### config.mk
export PLATFORM = ihp-sg13g2
export DESIGN_NAME = muldiv_sched
export DESIGN_NICKNAME = d
export VERILOG_FILES = /design/src/rtl/muldiv_sched.sv
export SDC_FILE = /design/constraint.sdc
export NUM_CORES = 1
export LEC_CHECK = 0
export ABC_AREA = 1
export BUFFER_PORTS_ARGS = -buffer_cell sg13g2_buf_2
export CELL_PAD_IN_SITES_DETAIL_PLACEMENT = 1
export CELL_PAD_IN_SITES_GLOBAL_PLACEMENT = 1
export CORE_MARGIN = 22
export CORE_UTILIZATION = 50
export CTS_CLUSTER_SIZE = 6
export DETAILED_ROUTE_END_ITERATION = 10
export GPL_ROUTABILITY_DRIVEN = 1
export GPL_TIMING_DRIVEN = 0
export PLACE_DENSITY = 0.93
export REMOVE_ABC_BUFFERS = 1
export SLEW_MARGIN = 20
export SYNTH_ARGS = -nofsm -noshare
export SYNTH_HDL_FRONTEND = slang
export SYNTH_SLANG_ARGS = --single-unit
### constraint.sdc
create_clock -name i_clk -period 8.5 [get_ports i_clk]
set_clock_uncertainty 0.05 [all_clocks]
set_input_delay 0.85 -clock i_clk [delete_from_list [all_inputs] [get_ports i_clk]]
set_output_delay 0.85 -clock i_clk [all_outputs]
set_load 0.02 [all_outputs]
### src/rtl/muldiv_sched.sv
// muldiv_sched: owner of the HI/LO pair and sequencer for the iterative
// 32-step multiply (shift-add) and divide (restoring). Signed operations run
// on operand magnitudes and are sign-corrected in a final FIX cycle.
module muldiv_sched (
  input  logic        i_clk,
  input  logic        i_rst,
  input  logic        i_start,
  input  logic [1:0]  i_alu2Op,
  input  logic [31:0] i_a,
  input  logic [31:0] i_b,
  input  logic        i_mtEn,
  input  logic        i_mtHi,
  input  logic [31:0] i_mtData,
  input  logic        i_rhlVisit,
  input  logic        i_rhlSelRd,
  input  logic        i_flush,
  output logic [31:0] o_rdData,
  output logic [31:0] o_hi,
  output logic [31:0] o_lo,
  output logic        o_busy,
  output logic        o_stall,
  output logic        o_done
);

  typedef enum logic [1:0] {IDLE, CALC, FIX} state_t;

  // Operation encodings: bit 1 selects divide, bit 0 selects signed.
  localparam logic [1:0] OP_MULT = 2'b01;
  localparam logic [1:0] OP_DIV  = 2'b11;

  state_t      r_state;
  state_t      w_nextState;
  logic [4:0]  r_cnt;
  logic [1:0]  r_op;
  logic [31:0] r_absA;
  logic [31:0] r_absB;
  logic        r_signA;
  logic        r_signB;
  logic [63:0] r_prod;
  logic [31:0] r_rem;
  logic [31:0] r_quot;
  logic [31:0] r_hi;
  logic [31:0] r_lo;
  logic        r_done;

  logic        w_signAIn;
  logic        w_signBIn;
  logic [31:0] w_absAIn;
  logic [31:0] w_absBIn;
  logic [63:0] w_addend;
  logic [63:0] w_prodNext;
  logic [4:0]  w_bitIdx;
  logic [32:0] w_remShift;
  logic [32:0] w_trial;
  logic [31:0] w_remNext;
  logic [31:0] w_quotNext;
  logic        w_signsDiffer;
  logic [63:0] w_prodFix;
  logic [31:0] w_quotFix;
  logic [31:0] w_remFix;
  logic        w_commit;

  // Operand magnitudes and signs captured at issue; unsigned ops keep raw values.
  assign w_signAIn = i_alu2Op[0] & i_a[31];
  assign w_signBIn = i_alu2Op[0] & i_b[31];
  assign w_absAIn  = w_signAIn ? -i_a : i_a;
  assign w_absBIn  = w_signBIn ? -i_b : i_b;

  // One shift-add multiply step: add the multiplicand shifted by cnt when multiplier bit[cnt] is set.
  assign w_addend   = {32'b0, r_absA} << r_cnt;
  assign w_prodNext = r_absB[r_cnt] ? (r_prod + w_addend) : r_prod;

  // One restoring-divide step: dividend bits are consumed MSB first.
  assign w_bitIdx   = 5'd31 - r_cnt;
  assign w_remShift = {r_rem, r_absA[w_bitIdx]};
  assign w_trial    = w_remShift - {1'b0, r_absB};
  assign w_remNext  = w_trial[32] ? w_remShift[31:0] : w_trial[31:0];
  assign w_quotNext = w_trial[32] ? r_quot : (r_quot | (32'h1 << w_bitIdx));

  // Sign correction applied in FIX; remainder follows the dividend's sign.
  assign w_signsDiffer = r_signA ^ r_signB;
  assign w_prodFix = ((r_op == OP_MULT) && w_signsDiffer) ? -r_prod : r_prod;
  assign w_quotFix = ((r_op == OP_DIV) && w_signsDiffer) ? -r_quot : r_quot;
  assign w_remFix  = ((r_op == OP_DIV) && r_signA) ? -r_rem : r_rem;

  assign w_commit = (r_state == FIX) && !i_flush;

  // Next-state logic; flush always returns to IDLE and blocks a new issue.
  always_comb begin
    w_nextState = r_state;
    case (r_state)
      IDLE: if (i_start && !i_flush) w_nextState = CALC;
      CALC: begin
        if (i_flush)             w_nextState = IDLE;
        else if (r_cnt == 5'd31) w_nextState = FIX;
      end
      FIX:     w_nextState = IDLE;
      default: w_nextState = IDLE;
    endcase
  end

  // State register.
  always_ff @(posedge i_clk) begin
    if (!i_rst) r_state <= IDLE;
    else        r_state <= w_nextState;
  end

  // Datapath: operand capture, iteration, MTHI/MTLO writes and the FIX commit.
  always_ff @(posedge i_clk) begin
    if (!i_rst) begin
      r_cnt   <= 5'd0;
      r_op    <= 2'b00;
      r_absA  <= 32'd0;
      r_absB  <= 32'd0;
      r_signA <= 1'b0;
      r_signB <= 1'b0;
      r_prod  <= 64'd0;
      r_rem   <= 32'd0;
      r_quot  <= 32'd0;
      r_hi    <= 32'd0;
      r_lo    <= 32'd0;
      r_done  <= 1'b0;
    end else begin
      r_done <= w_commit;
      case (r_state)
        IDLE: begin
          if (!i_flush) begin
            if (i_mtEn) begin
              if (i_mtHi) r_hi <= i_mtData;
              else        r_lo <= i_mtData;
            end
            if (i_start) begin
              r_op    <= i_alu2Op;
              r_absA  <= w_absAIn;
              r_absB  <= w_absBIn;
              r_signA <= w_signAIn;
              r_signB <= w_signBIn;
              r_cnt   <= 5'd0;
              r_prod  <= 64'd0;
              r_rem   <= 32'd0;
              r_quot  <= 32'd0;
            end
          end
        end
        CALC: begin
          if (i_flush) begin
            r_cnt <= 5'd0;
          end else begin
            r_cnt <= r_cnt + 5'd1;
            if (r_op[1]) begin
              r_rem  <= w_remNext;
              r_quot <= w_quotNext;
            end else begin
              r_prod <= w_prodNext;
            end
          end
        end
        FIX: begin
          r_cnt <= 5'd0;
          if (!i_flush) begin
            if (!r_op[1]) begin
              r_hi <= w_prodFix[63:32];
              r_lo <= w_prodFix[31:0];
            end else if (r_absB != 32'd0) begin
              r_hi <= w_remFix;
              r_lo <= w_quotFix;
            end
          end
        end
        default: r_cnt <= 5'd0;
      endcase
    end
  end

  assign o_hi     = r_hi;
  assign o_lo     = r_lo;
  assign o_rdData = i_rhlSelRd ? r_hi : r_lo;
  assign o_busy   = (r_state != IDLE);
  assign o_stall  = i_rhlVisit & o_busy;
  assign o_done   = r_done;

endmodule

==> out/results.tsv, run 1 <==
stage	metric	value	unit
synth	simple-gate share of the synthesized area	30.36	%
cts	Num Clock Sinks	268	
place	IO Port Bufs	204	
floorplanning	num ports	205	
power	leak pwr	1860	nW
global_routing	gr usage total	15.90	%
worst_setup_path	setup slack, reg-to-reg	2.07	ns
cts	Reg clk slew, reported paths	0.02	ns
synth	Syn Area/Cell	11.44	um^2
sta	fin crit share	75.69	%
route	routed via count	27940	
layout	Non-Filler Instances	4230	
route	WL/cell	32.81	um
place	placed insts	4172	
synth	Yosys top cell area share	31.25	%
route	Final ANT Viol Nets	0	
sta	Slew @ Worst Pin	0.5034	ns
route	TritonRoute pass-1 iters	5	
cts	worst skew pair latency	0.29	ns
sta	minimum clock period	6.434	ns
place	RePlAce Congestion	0.5421	
synth	Gate Count Post-Synth	3673	
cts	htree depth	3	
floorplanning	die span in y	333.9	um
synth	top cells by count, synth	713 x nand2_1, 516 x a21oi_1, 374 x o21ai_1	
floorplanning	Site Rows	76	
layout	NumNets Final	4334	
worst_setup_path	FF-to-FF End	r_quot[18]$_SDFFE_PN0P_	
cts	cts bufs inserted	54	
layout	area of the multi-input gates	24630	um^2
sta	max-slew violation count	0	
synth	post-synthesis compound-gate area fraction	22.56	%
synth	synth top area cells	dfrbpq_1 31%, nand2_1 12%, a21oi_1 11%	
synth	area leader, netlist	dfrbpq_1	
synth	Post-Syn Area	42020	um^2
cts	Clock Path Buffers	3	
worst_setup_path	Worst Setup End Kind	flip-flop	
worst_setup_path	crit path DAT	6.53	ns
cts	post-CTS setup buffers	0	
min_path	worst hold path type	reg -> reg	
synth	largest family of logic cells by synthesized area	simple AND/OR/NAND/NOR gates	
synth	post-synthesis mux area share	0.8204	%
min_path	Worst Hold Launch	r_signA$_SDFFE_PN0P_	
sta	f_max	155.4	MHz
global_routing	vias in the first global route	27190	
synth	most common cell in the synthesized netlist	nand2_1	
worst_setup_path	Max stage delay on crit path	0.26	ns
worst_setup_path	crit-path leading delay family	simple AND/OR/NAND/NOR gates	
run	max_cap viols	0	
global_routing	largest net degree at the start of global routing	9	
floorplanning	Die X	333.9	um
worst_setup_path	Crit-path slowest cell	buf_1	
global_routing	first-pass GRT wire length	205.5	mm
sta	Hold Vio Cnt, Final	0	
synth	predominant post-synthesis flop cell	dfrbpq_1	
sta	Final Setup Violations	0	
worst_setup_path	Worst EP required	8.60	ns
layout	FILL cells	6462	
global_routing	residual overflow from global routing	0	
cts	Post-CTS Hold Buffers	0	
route	number of vias per cell	6.604	
power	Tot Pwr	0.003926	W
power	peak supply drop	4.483	mV
worst_setup_path	end of the critical path	r_quot[18]$_SDFFE_PN0P_	
worst_setup_path	R2R depth	54	
layout	share of cells above drive strength 1	7.376	%
floorplanning	die area	111500	um^2
synth	register area share after synthesis	31.25	%
floorplanning	Core ar.	83150	um^2
power	PwrDens	80.92	nW/um^2
status	outcome	finished clean	
floorplanning	starting density of the core	50.53	%
route	number of remaining DRC errors	0	
sta	max-fanout violation count	0	
layout	FF+latch area	13130	um^2
synth	post-synthesis xor/xnor area fraction	4.871	%
worst_setup_path	critical path class	reg -> reg	
route	Routed Wire Length	138.8	mm
synth	post-synth cell types	40	
synth	Syn. warnings	1	
layout	post-layout util	58.35	%
worst_setup_path	critical path depth	54	
synth	#FFs+latches synth	268	
worst_setup_path	buffer and inverter count on the worst path	13	
worst_setup_path	CP most frequent cell	nand2_1	
cts	post_cts resized	0	
worst_setup_path	Setup crit start	r_cnt[0]$_SDFFE_PN0P_	
sta	Max-slew headroom	79.92	%
worst_setup_path	RR Startpoint	r_cnt[0]$_SDFFE_PN0P_	
layout	P&R area growth vs syn	15.46	%
cts	Root Buffer	buf_16	
sta	RSZ-0062 raised after global routing	false	
worst_setup_path	Max Fanout on Critical Path	8	
layout	diode count	0	
floorplanning	Tap Count	0	
global_routing	initial antenna violation count	0	
route	1st-iter DRT viols	2208	
worst_setup_path	CP startpoint kind	flip-flop	
cts	CTS tree	done	
place	Post-DP HPWL	108.0	mm
## logic make-up (layout without fill, tap and decap cells)
| logic type | after synthesis | in the layout |
|---|---|---|
| AO/OA/AOI/OAI | 997 | 997 |
| multiplexers | 19 | 19 |
| other | 1 | 268 |
| XOR/XNOR | 141 | 141 |
| AND/OR/NAND/NOR | 1587 | 1587 |
| buffers and inverters | 660 | 950 |
| flip-flops | 268 | 268 |
## layer usage
layer / GRT usage, % / vias up / routed length [um]
Metal1: - / 13100 / -
Metal2: 39.49 / 13200 / 65930
Metal3: 23.38 / 1592 / 57370
Metal4: 2.550 / 44 / 14930
Metal5: 0.1193 / - / 547
## area by class of cell
cell class,instances,share of cell area (%)
timing repair buffer,521,8.556
clock buffer,57,5.329
sequential,268,27.06
clock inverter,1,0.01496
multi-input combinational,2744,50.76
inverter,371,4.267
tie,268,4.009
## state kept, by name (all words and copies together), names as in the netlist, 5 cells and up
signal / cells
o_hi: 32
o_lo: 32
r_absA: 32
r_absB: 32
r_cnt: 5
r_prod: 64
r_quot: 32
r_rem: 32
## cell usage in the layout (no fill, tap or decap), drive strengths merged
cell type  Yosys  routed
nand2        725     725
buf          289     578
a21oi        519     519
nor2         375     375
o21ai        374     374
inv          371     372
dfrbpq       268     268
tiehi          1     268
nand3        211     211
xnor2         97      97
nand2b        82      82
xor2          44      44
a21o          44      44
nor3          44      44
a221oi        41      41
nor4          34      34
and2          32      32
nor2b         29      29
nand3b        25      25
a22oi         19      19
mux2          19      19
and3          13      13
nand4         12      12
or2            4       4
or3            1       1
## tightest hold or removal path: stages, from the launching register on
cell and delay, ns:
dfrbpq_1 0.19, nand2_1 0.05, o21ai_1 0.04
## worst min-delay path by stage
stage	endpoint	slack (ns)	depth (start not counted)
2_1_floorplan	r_quot[31]$_SDFFE_PN0P_	0.22	2
3_3_place_gp	r_signB$_SDFFE_PN0P_	0.24	2
3_5_place_dp	r_rem[18]$_SDFFE_PN0P_	0.25	2
4_1_cts	r_rem[12]$_SDFFE_PN0P_	0.26	2
5_1_grt	r_prod[48]$_SDFFE_PN0P_	0.29	2
6_report	r_signA$_SDFFE_PN0P_	0.26	2
## per-stage QoR
stage               setup WS (ns)  TNS [ns]  instance area [um^2]  hold slack [ns]
global placement           -4.769   -417.92                 43620           0.2394
detailed placement          2.275         0                 45920           0.2474
floorplan                  0.3834         0                 41770           0.2238
CTS                         2.193         0                 48520           0.2615
global route                1.566         0                 48520           0.2862
finish                      2.066         0                 48520           0.2630
## where the power goes
| group | internal (W) | total [W] | switching (W) |
|---|---|---|---|
| registers | 0.00179 | 0.00184 | 0.0000445 |
| logic | 0.000192 | 0.000630 | 0.000438 |
| clock network | 0.000974 | 0.00146 | 0.000484 |
| total | 0.00296 | 0.00393 | 0.000967 |
No activity file was read; power rests on OpenSTA's default activity.
==> run 2, diff against run 1 <==
--- a/config.mk
+++ b/config.mk
@@ -10,12 +10,12 @@
 export CELL_PAD_IN_SITES_DETAIL_PLACEMENT = 1
 export CELL_PAD_IN_SITES_GLOBAL_PLACEMENT = 1
 export CORE_MARGIN = 22
-export CORE_UTILIZATION = 50
+export CORE_UTILIZATION = 47
 export CTS_CLUSTER_SIZE = 6
 export DETAILED_ROUTE_END_ITERATION = 10
 export GPL_ROUTABILITY_DRIVEN = 1
 export GPL_TIMING_DRIVEN = 0
-export PLACE_DENSITY = 0.93
+export PLACE_DENSITY = 0.89
 export REMOVE_ABC_BUFFERS = 1
 export SLEW_MARGIN = 20
 export SYNTH_ARGS = -nofsm -noshare
==> constraint.sdc (replaced) <==
create_clock -name i_clk -period 6.71 [get_ports i_clk]
set_clock_uncertainty 0.05 [all_clocks]
set_input_delay 0.671 -clock i_clk [delete_from_list [all_inputs] [get_ports i_clk]]
set_output_delay 0.671 -clock i_clk [all_outputs]
set_load 0.02 [all_outputs]
==> out/results.tsv, run 2 (synthesis results as in run 1) <==
stage	metric	value	unit	change
worst_setup_path	critical path class	reg -> reg		
route	routed via count	27270		-2.4%
sta	f_max	161.5	MHz	+3.9%
power	peak supply drop	3.352	mV	-25%
route	DR WL Metal4	12.23	mm	-18%
cts	Reg clk slew, reported paths	0.02	ns	about the same
layout	NumNets Final	4336		+0.046%
worst_setup_path	Worst Setup End Kind	flip-flop		
global_routing	vias in the first global route	26450		-2.7%
route	WL/cell	31.69	um	-3.4%
layout	share of cells above drive strength 1	7.443	%	+0.067 points
route	Metal3 wire length	55.92	mm	-2.5%
cts	htree depth	3		unchanged
cts	cts bufs inserted	54		unchanged
place	IO Port Bufs	204		unchanged
place	RePlAce Congestion	0.5144		-5.1%
layout	FILL cells	6901		+6.8%
cts	Num Clock Sinks	268		unchanged
route	number of vias per cell	6.443		-2.4%
power	PwrDens	102.2	nW/um^2	+26%
cts	post-CTS setup buffers	0		unchanged
route	1st-iter DRT viols	2018		-8.6%
global_routing	grt Metal2 use	36.14	%	-3.3 points
layout	P&R area growth vs syn	15.51	%	about the same
global_routing	residual overflow from global routing	0		unchanged
route	Routed Wire Length	134.1	mm	-3.4%
floorplanning	num ports	205		unchanged
worst_setup_path	crit path DAT	6.29	ns	-0.24 ns
route	TritonRoute pass-1 iters	5		unchanged
layout	area of the multi-input gates	24630	um^2	about the same
sta	Hold Vio Cnt, Final	0		unchanged
floorplanning	Tap Count	0		unchanged
cts	worst skew pair latency	0.29	ns	about the same
worst_setup_path	Max Fanout on Critical Path	8		unchanged
floorplanning	Core ar.	88030	um^2	+5.9%
layout	post-layout util	55.14	%	-3.2 points
layout	Reg with most FFs	r_prod		
sta	RSZ-0062 raised after global routing	false		
layout	FF+latch area	13130	um^2	unchanged
layout	max reg flops	64		unchanged
floorplanning	Site Rows	78		+2.6%
floorplanning	starting density of the core	47.73	%	-2.8 points
sta	Max-slew headroom	75.58	%	-4.3 points
sta	minimum clock period	6.194	ns	-0.2402 ns
worst_setup_path	CP most frequent cell	nand2_1		
sta	fin crit share	92.30	%	+17 points
worst_setup_path	Max stage delay on crit path	0.36	ns	+0.10 ns
global_routing	Metal4 usage	1.926	%	-0.62 points
worst_setup_path	Worst EP required	6.81	ns	-1.79 ns
worst_setup_path	setup slack, reg-to-reg	0.52	ns	-1.55 ns
layout	Non-Filler Instances	4232		+0.047%
floorplanning	die span in y	343.0	um	+2.7%
sta	max-slew violation count	0		unchanged
cts	Clock Path Buffers	3		unchanged
route	number of remaining DRC errors	0		unchanged
floorplanning	die area	117700	um^2	+5.5%
cts	Root Buffer	buf_16		
global_routing	gr usage total	14.54	%	-1.4 points
sta	Slew @ Worst Pin	0.6123	ns	+0.1089 ns
global_routing	most used routing layer	Metal2		
run	max_cap viols	0		unchanged
place	Post-DP HPWL	107.9	mm	about the same
layout	most frequent cells in the layout	713 x nand2_1, 516 x a21oi_1, 374 x o21ai_1		
global_routing	first-pass GRT wire length	197.7	mm	-3.8%
place	placed insts	4175		+0.072%
sta	setup_tns	0	ns	unchanged
sta	Final Setup Violations	0		unchanged
floorplanning	Die X	343.0	um	+2.7%
global_routing	initial antenna violation count	0		unchanged
global_routing	largest net degree at the start of global routing	9		unchanged
status	outcome	finished clean		
sta	max-fanout violation count	0		unchanged
power	leak pwr	2169	nW	+17%
worst_setup_path	Crit-path slowest cell	buf_1		
route	Final ANT Viol Nets	0		unchanged
global_routing	Metal3 usage	21.77	%	-1.6 points
layout	diode count	0		unchanged
cts	CTS tree	done		
worst_setup_path	CP startpoint kind	flip-flop		
route	Metal2 Routed Length	65.83	mm	-0.14%
layout	most common cell after layout, fill and taps aside	nand2_1		
min_path	worst hold path type	reg -> reg		
==> run 2: changes by cell type in the layout (fill, tap and decap cells not counted) <==
cell / delta
buf_2: +2
nor2_1: -1
nor2_2: +1
==> run 2: worst paths after layout <==
kind / start / to / depth (start not counted)
setup / recovery: r_cnt[2]$_SDFFE_PN0P_ / r_quot[14]$_SDFFE_PN0P_ / 52
hold / removal: r_quot[31]$_SDFFE_PN0P_ / r_quot[31]$_SDFFE_PN0P_ / 2
setup reg to reg: r_cnt[2]$_SDFFE_PN0P_ / r_quot[14]$_SDFFE_PN0P_ / 52
hold reg to reg: r_quot[31]$_SDFFE_PN0P_ / r_quot[31]$_SDFFE_PN0P_ / 2
==> run 2: repair_timing <==
item / 4_1_cts / 5_1_grt
resized for setup: 0 / 3
endpoints found under the setup margin: 0 / 27
hold buffers: 0 / 0
==> run 2: worst max-delay path: cells and delay by family, from the launching register on <==
kind            cells  cell delay, ns
compound gates      1            0.10
simple gates       39            3.27
flops               1            0.17
buf+inv            12            2.46
==> run 2: cell type report <==
cell class                 instances  area share, %
inverter                         371          4.265
timing repair buffer             523          8.590
clock inverter                     1        0.01495
clock buffer                      57          5.327
sequential                       268          27.05
tie                              268          4.007
multi-input combinational       2744          50.75
==> run 2: layer usage <==
layer / part of all wire (%) / vias up
Metal5: 0.084 / -
Metal2: 49 / 12860
Metal3: 42 / 1280
Metal1: - / 13100
Metal4: 9.1 / 23
==> run 2: per-stage QoR <==
stage                     power [W]  instance area (um^2)  setup slack (ns)  hold slack [ns]
after global routing       0.005092                 48540          0.004024           0.2676
after detailed placement   0.003096                 45950            0.3761           0.2456
final                      0.004958                 48540            0.5164           0.2550
after floorplan            0.002795                 41770            -1.407           0.2238
after CTS                  0.004922                 48540            0.3298           0.2529
after global placement     0.003033                 43620            -6.795           0.2400
==> run 2: power by group <==
part	switching (W)	internal (W)
clock network	0.000612	0.00123
registers	0.0000552	0.00227
logic	0.000544	0.000243
==> run 3, diff against run 2 <==
==> constraint.sdc (replaced) <==
create_clock -name i_clk -period 5.87 [get_ports i_clk]
set_clock_uncertainty 0.05 [all_clocks]
set_input_delay 0.587 -clock i_clk [delete_from_list [all_inputs] [get_ports i_clk]]
set_output_delay 0.587 -clock i_clk [all_outputs]
set_load 0.02 [all_outputs]
==> out/results.tsv, run 3 (synthesis results as in run 1) <==
stage	metric	value	unit	change
status	outcome	finished clean		
min_path	worst hold path type	reg -> reg		
worst_setup_path	R2R depth	50		-3.8%
worst_setup_path	Setup crit start	r_cnt[2]$_SDFFE_PN0P_		
layout	NumNets Final	4336		unchanged
route	Final ANT Viol Nets	0		unchanged
route	WL/cell	31.73	um	+0.13%
worst_setup_path	setup slack, reg-to-reg	0.52	ns	about the same
power	Seq pwr share	46.8	%	about the same
power	Tot Pwr	0.005676	W	+14%
sta	Max-slew headroom	78.45	%	+2.9 points
place	placed insts	4175		unchanged
power	logic gate share of total power	15.9	%	about the same
worst_setup_path	FF-to-FF End	r_quot[20]$_SDFFE_PN0P_		
route	number of vias per cell	6.424		-0.28%
place	Post-DP Area	45950	um^2	unchanged
cts	worst skew pair latency	0.29	ns	about the same
worst_setup_path	critical path class	reg -> reg		
global_routing	residual overflow from global routing	0		unchanged
layout	Non-Filler Instances	4232		unchanged
sta	Hold Vio Cnt, Final	0		unchanged
sta	Final Setup Violations	0		unchanged
layout	FILL cells	6891		-0.14%
global_routing	first-pass GRT wire length	197.5	mm	about the same
layout	Reg with most FFs	r_prod		
floorplanning	Die X	343.0	um	unchanged
cts	cts bufs inserted	54		unchanged
layout	most common cell after layout, fill and taps aside	nand2_1		
sta	minimum clock period	5.348	ns	-0.8452 ns
layout	P&R area growth vs syn	15.66	%	
power	Sw Share	24.48	%	+0.064 points
layout	share of cells above drive strength 1	7.845	%	+0.40 points
route	number of remaining DRC errors	0		unchanged
floorplanning	starting density of the core	47.73	%	unchanged
worst_setup_path	CP startpoint kind	flip-flop		
cts	Clock Path Buffers	3		unchanged
global_routing	gr usage total	14.53	%	about the same
route	Metal3 wire length	55.88	mm	about the same
layout	most frequent cells in the layout	711 x nand2_1, 516 x a21oi_1, 374 x o21ai_1		
route	DR WL Metal4	11.43	mm	-6.5%
power	Net Sw Power	0.001389	W	+15%
power	clock network power share	37.3	%	about the same
place	IO Port Bufs	204		unchanged
floorplanning	Tap Count	0		unchanged
sta	max-slew violation count	0		unchanged
floorplanning	num ports	205		unchanged
sta	f_max	187.0	MHz	+16%
sta	max-fanout violation count	0		unchanged
cts	Num Clock Sinks	268		unchanged
power	internal power	0.004285	W	+14%
route	Metal2 Routed Length	66.77	mm	+1.4%
worst_setup_path	Max stage delay on crit path	0.21	ns	-0.15 ns
worst_setup_path	Crit-path slowest cell	nand3_1		
sta	Slew @ Worst Pin	0.5402	ns	-0.07209 ns
global_routing	largest net degree at the start of global routing	9		unchanged
worst_setup_path	Worst Setup End Kind	flip-flop		
worst_setup_path	Max Fanout on Critical Path	8		unchanged
cts	htree depth	3		unchanged
worst_setup_path	Worst EP required	5.97	ns	-0.84 ns
power	peak supply drop	3.788	mV	+13%
floorplanning	die area	117700	um^2	unchanged
route	Routed Wire Length	134.3	mm	+0.13%
route	1st-iter DRT viols	1890		-6.3%
layout	max reg flops	64		unchanged
layout	cell area after layout	48600	um^2	+0.12%
floorplanning	Core ar.	88030	um^2	unchanged
place	Post-DP HPWL	107.9	mm	unchanged
cts	Root Buffer	buf_16		
run	max_cap viols	0		unchanged
floorplanning	die span in y	343.0	um	unchanged
power	PwrDens	116.8	nW/um^2	+14%
place	pre-CTS setup slack	-0.4639	ns	-0.8400 ns
cts	CTS tree	done		
cts	Reg clk slew, reported paths	0.03	ns	about the same
place	RePlAce Congestion	0.5144		unchanged
worst_setup_path	RR Startpoint	r_cnt[2]$_SDFFE_PN0P_		
sta	RSZ-0062 raised after global routing	false		
worst_setup_path	CP most frequent cell	nand2_1		
power	leak pwr	2166	nW	-0.11%
route	TritonRoute pass-1 iters	5		unchanged
sta	fin crit share	91.11	%	-1.2 points
global_routing	initial antenna violation count	0		unchanged
sta	setup_tns	0	ns	unchanged
worst_setup_path	crit path DAT	5.45	ns	-0.84 ns
floorplanning	Site Rows	78		unchanged
route	routed via count	27190		-0.28%
sta	setup ws final	0.5216	ns	+0.005231 ns
worst_setup_path	end of the critical path	r_quot[20]$_SDFFE_PN0P_		
layout	diode count	0		unchanged
global_routing	vias in the first global route	26430		-0.087%
run 3: changes by cell type in the layout (fill, tap and decap cells not counted), moves of 2 or more:
cell | previous run | this run
buf_1 | 317 | 306
inv_1 | 357 | 355
nand2_2 | 12 | 14
inv_4 | 4 | 6
buf_2 | 206 | 214
buf_4 | 0 | 3
nand2_1 | 713 | 711
run 3: layer usage:
metal	up-vias	part of all wire (%)	track usage (%)
Metal1	13100	-	-
Metal2	12840	50	36.09
Metal3	1213	42	21.78
Metal4	34	8.5	1.915
Metal5	-	0.15	0
run 3: final cells by class:
cell class	count	area, um^2	area share [%]
multi-input cells	2744	24640	50.71
repair buffers	523	4206	8.654
tie cells	268	1945	4.002
clock inverters	1	7.258	0.01493
inverters	371	2081	4.282
clock buffers	57	2586	5.320
flip-flops and latches	268	13130	27.02
run 3: what timing repair did:
item | CTS | global route
setup buffers | 0 | 4
gates resized for setup | 5 | 20
pin swaps | 0 | 3
hold endpoints to repair | 0 | 0
endpoints found under the setup margin | 31 | 74
hold buffers | 0 | 0
run 3: stage by stage:
stage	hold WS [ns]	utilization (%)
3_3_place_gp	0.2400	49.56
6_report	0.2567	55.21
3_5_place_dp	0.2456	52.20
2_1_floorplan	0.2238	-
4_1_cts	0.2529	55.13
5_1_grt	0.2676	55.21
run 3: worst min path at each step:
| stage | startpoint | to | depth (start not counted) | slack [ns] |
|---|---|---|---|---|
| finish | r_prod[60]$_SDFFE_PN0P_ | r_prod[60]$_SDFFE_PN0P_ | 2 | 0.26 |
| CTS | r_quot[31]$_SDFFE_PN0P_ | r_quot[31]$_SDFFE_PN0P_ | 2 | 0.25 |
| global route | r_quot[31]$_SDFFE_PN0P_ | r_quot[31]$_SDFFE_PN0P_ | 2 | 0.27 |
| global placement | r_quot[31]$_SDFFE_PN0P_ | r_quot[31]$_SDFFE_PN0P_ | 2 | 0.24 |
| detailed placement | r_quot[31]$_SDFFE_PN0P_ | r_quot[31]$_SDFFE_PN0P_ | 2 | 0.25 |
| floorplan | r_quot[31]$_SDFFE_PN0P_ | r_quot[31]$_SDFFE_PN0P_ | 2 | 0.22 |
run 3: worst max-delay path: cells and delay by family (launching register included):
kind	cells	cell delay, ns
compound gates	1	0.10
buf+inv	10	1.59
flops	1	0.17
simple gates	39	3.32
run 3: power groups by stage:
stage	clock network [W]	registers (W)	logic (W)
finish	0.00212	0.00266	0.000904
floorplan	0	0.00267	0.000525
global route	0.00217	0.00267	0.000991
detailed placement	0	0.00267	0.000866
CTS	0.00209	0.00266	0.000878
global placement	0	0.00268	0.000782
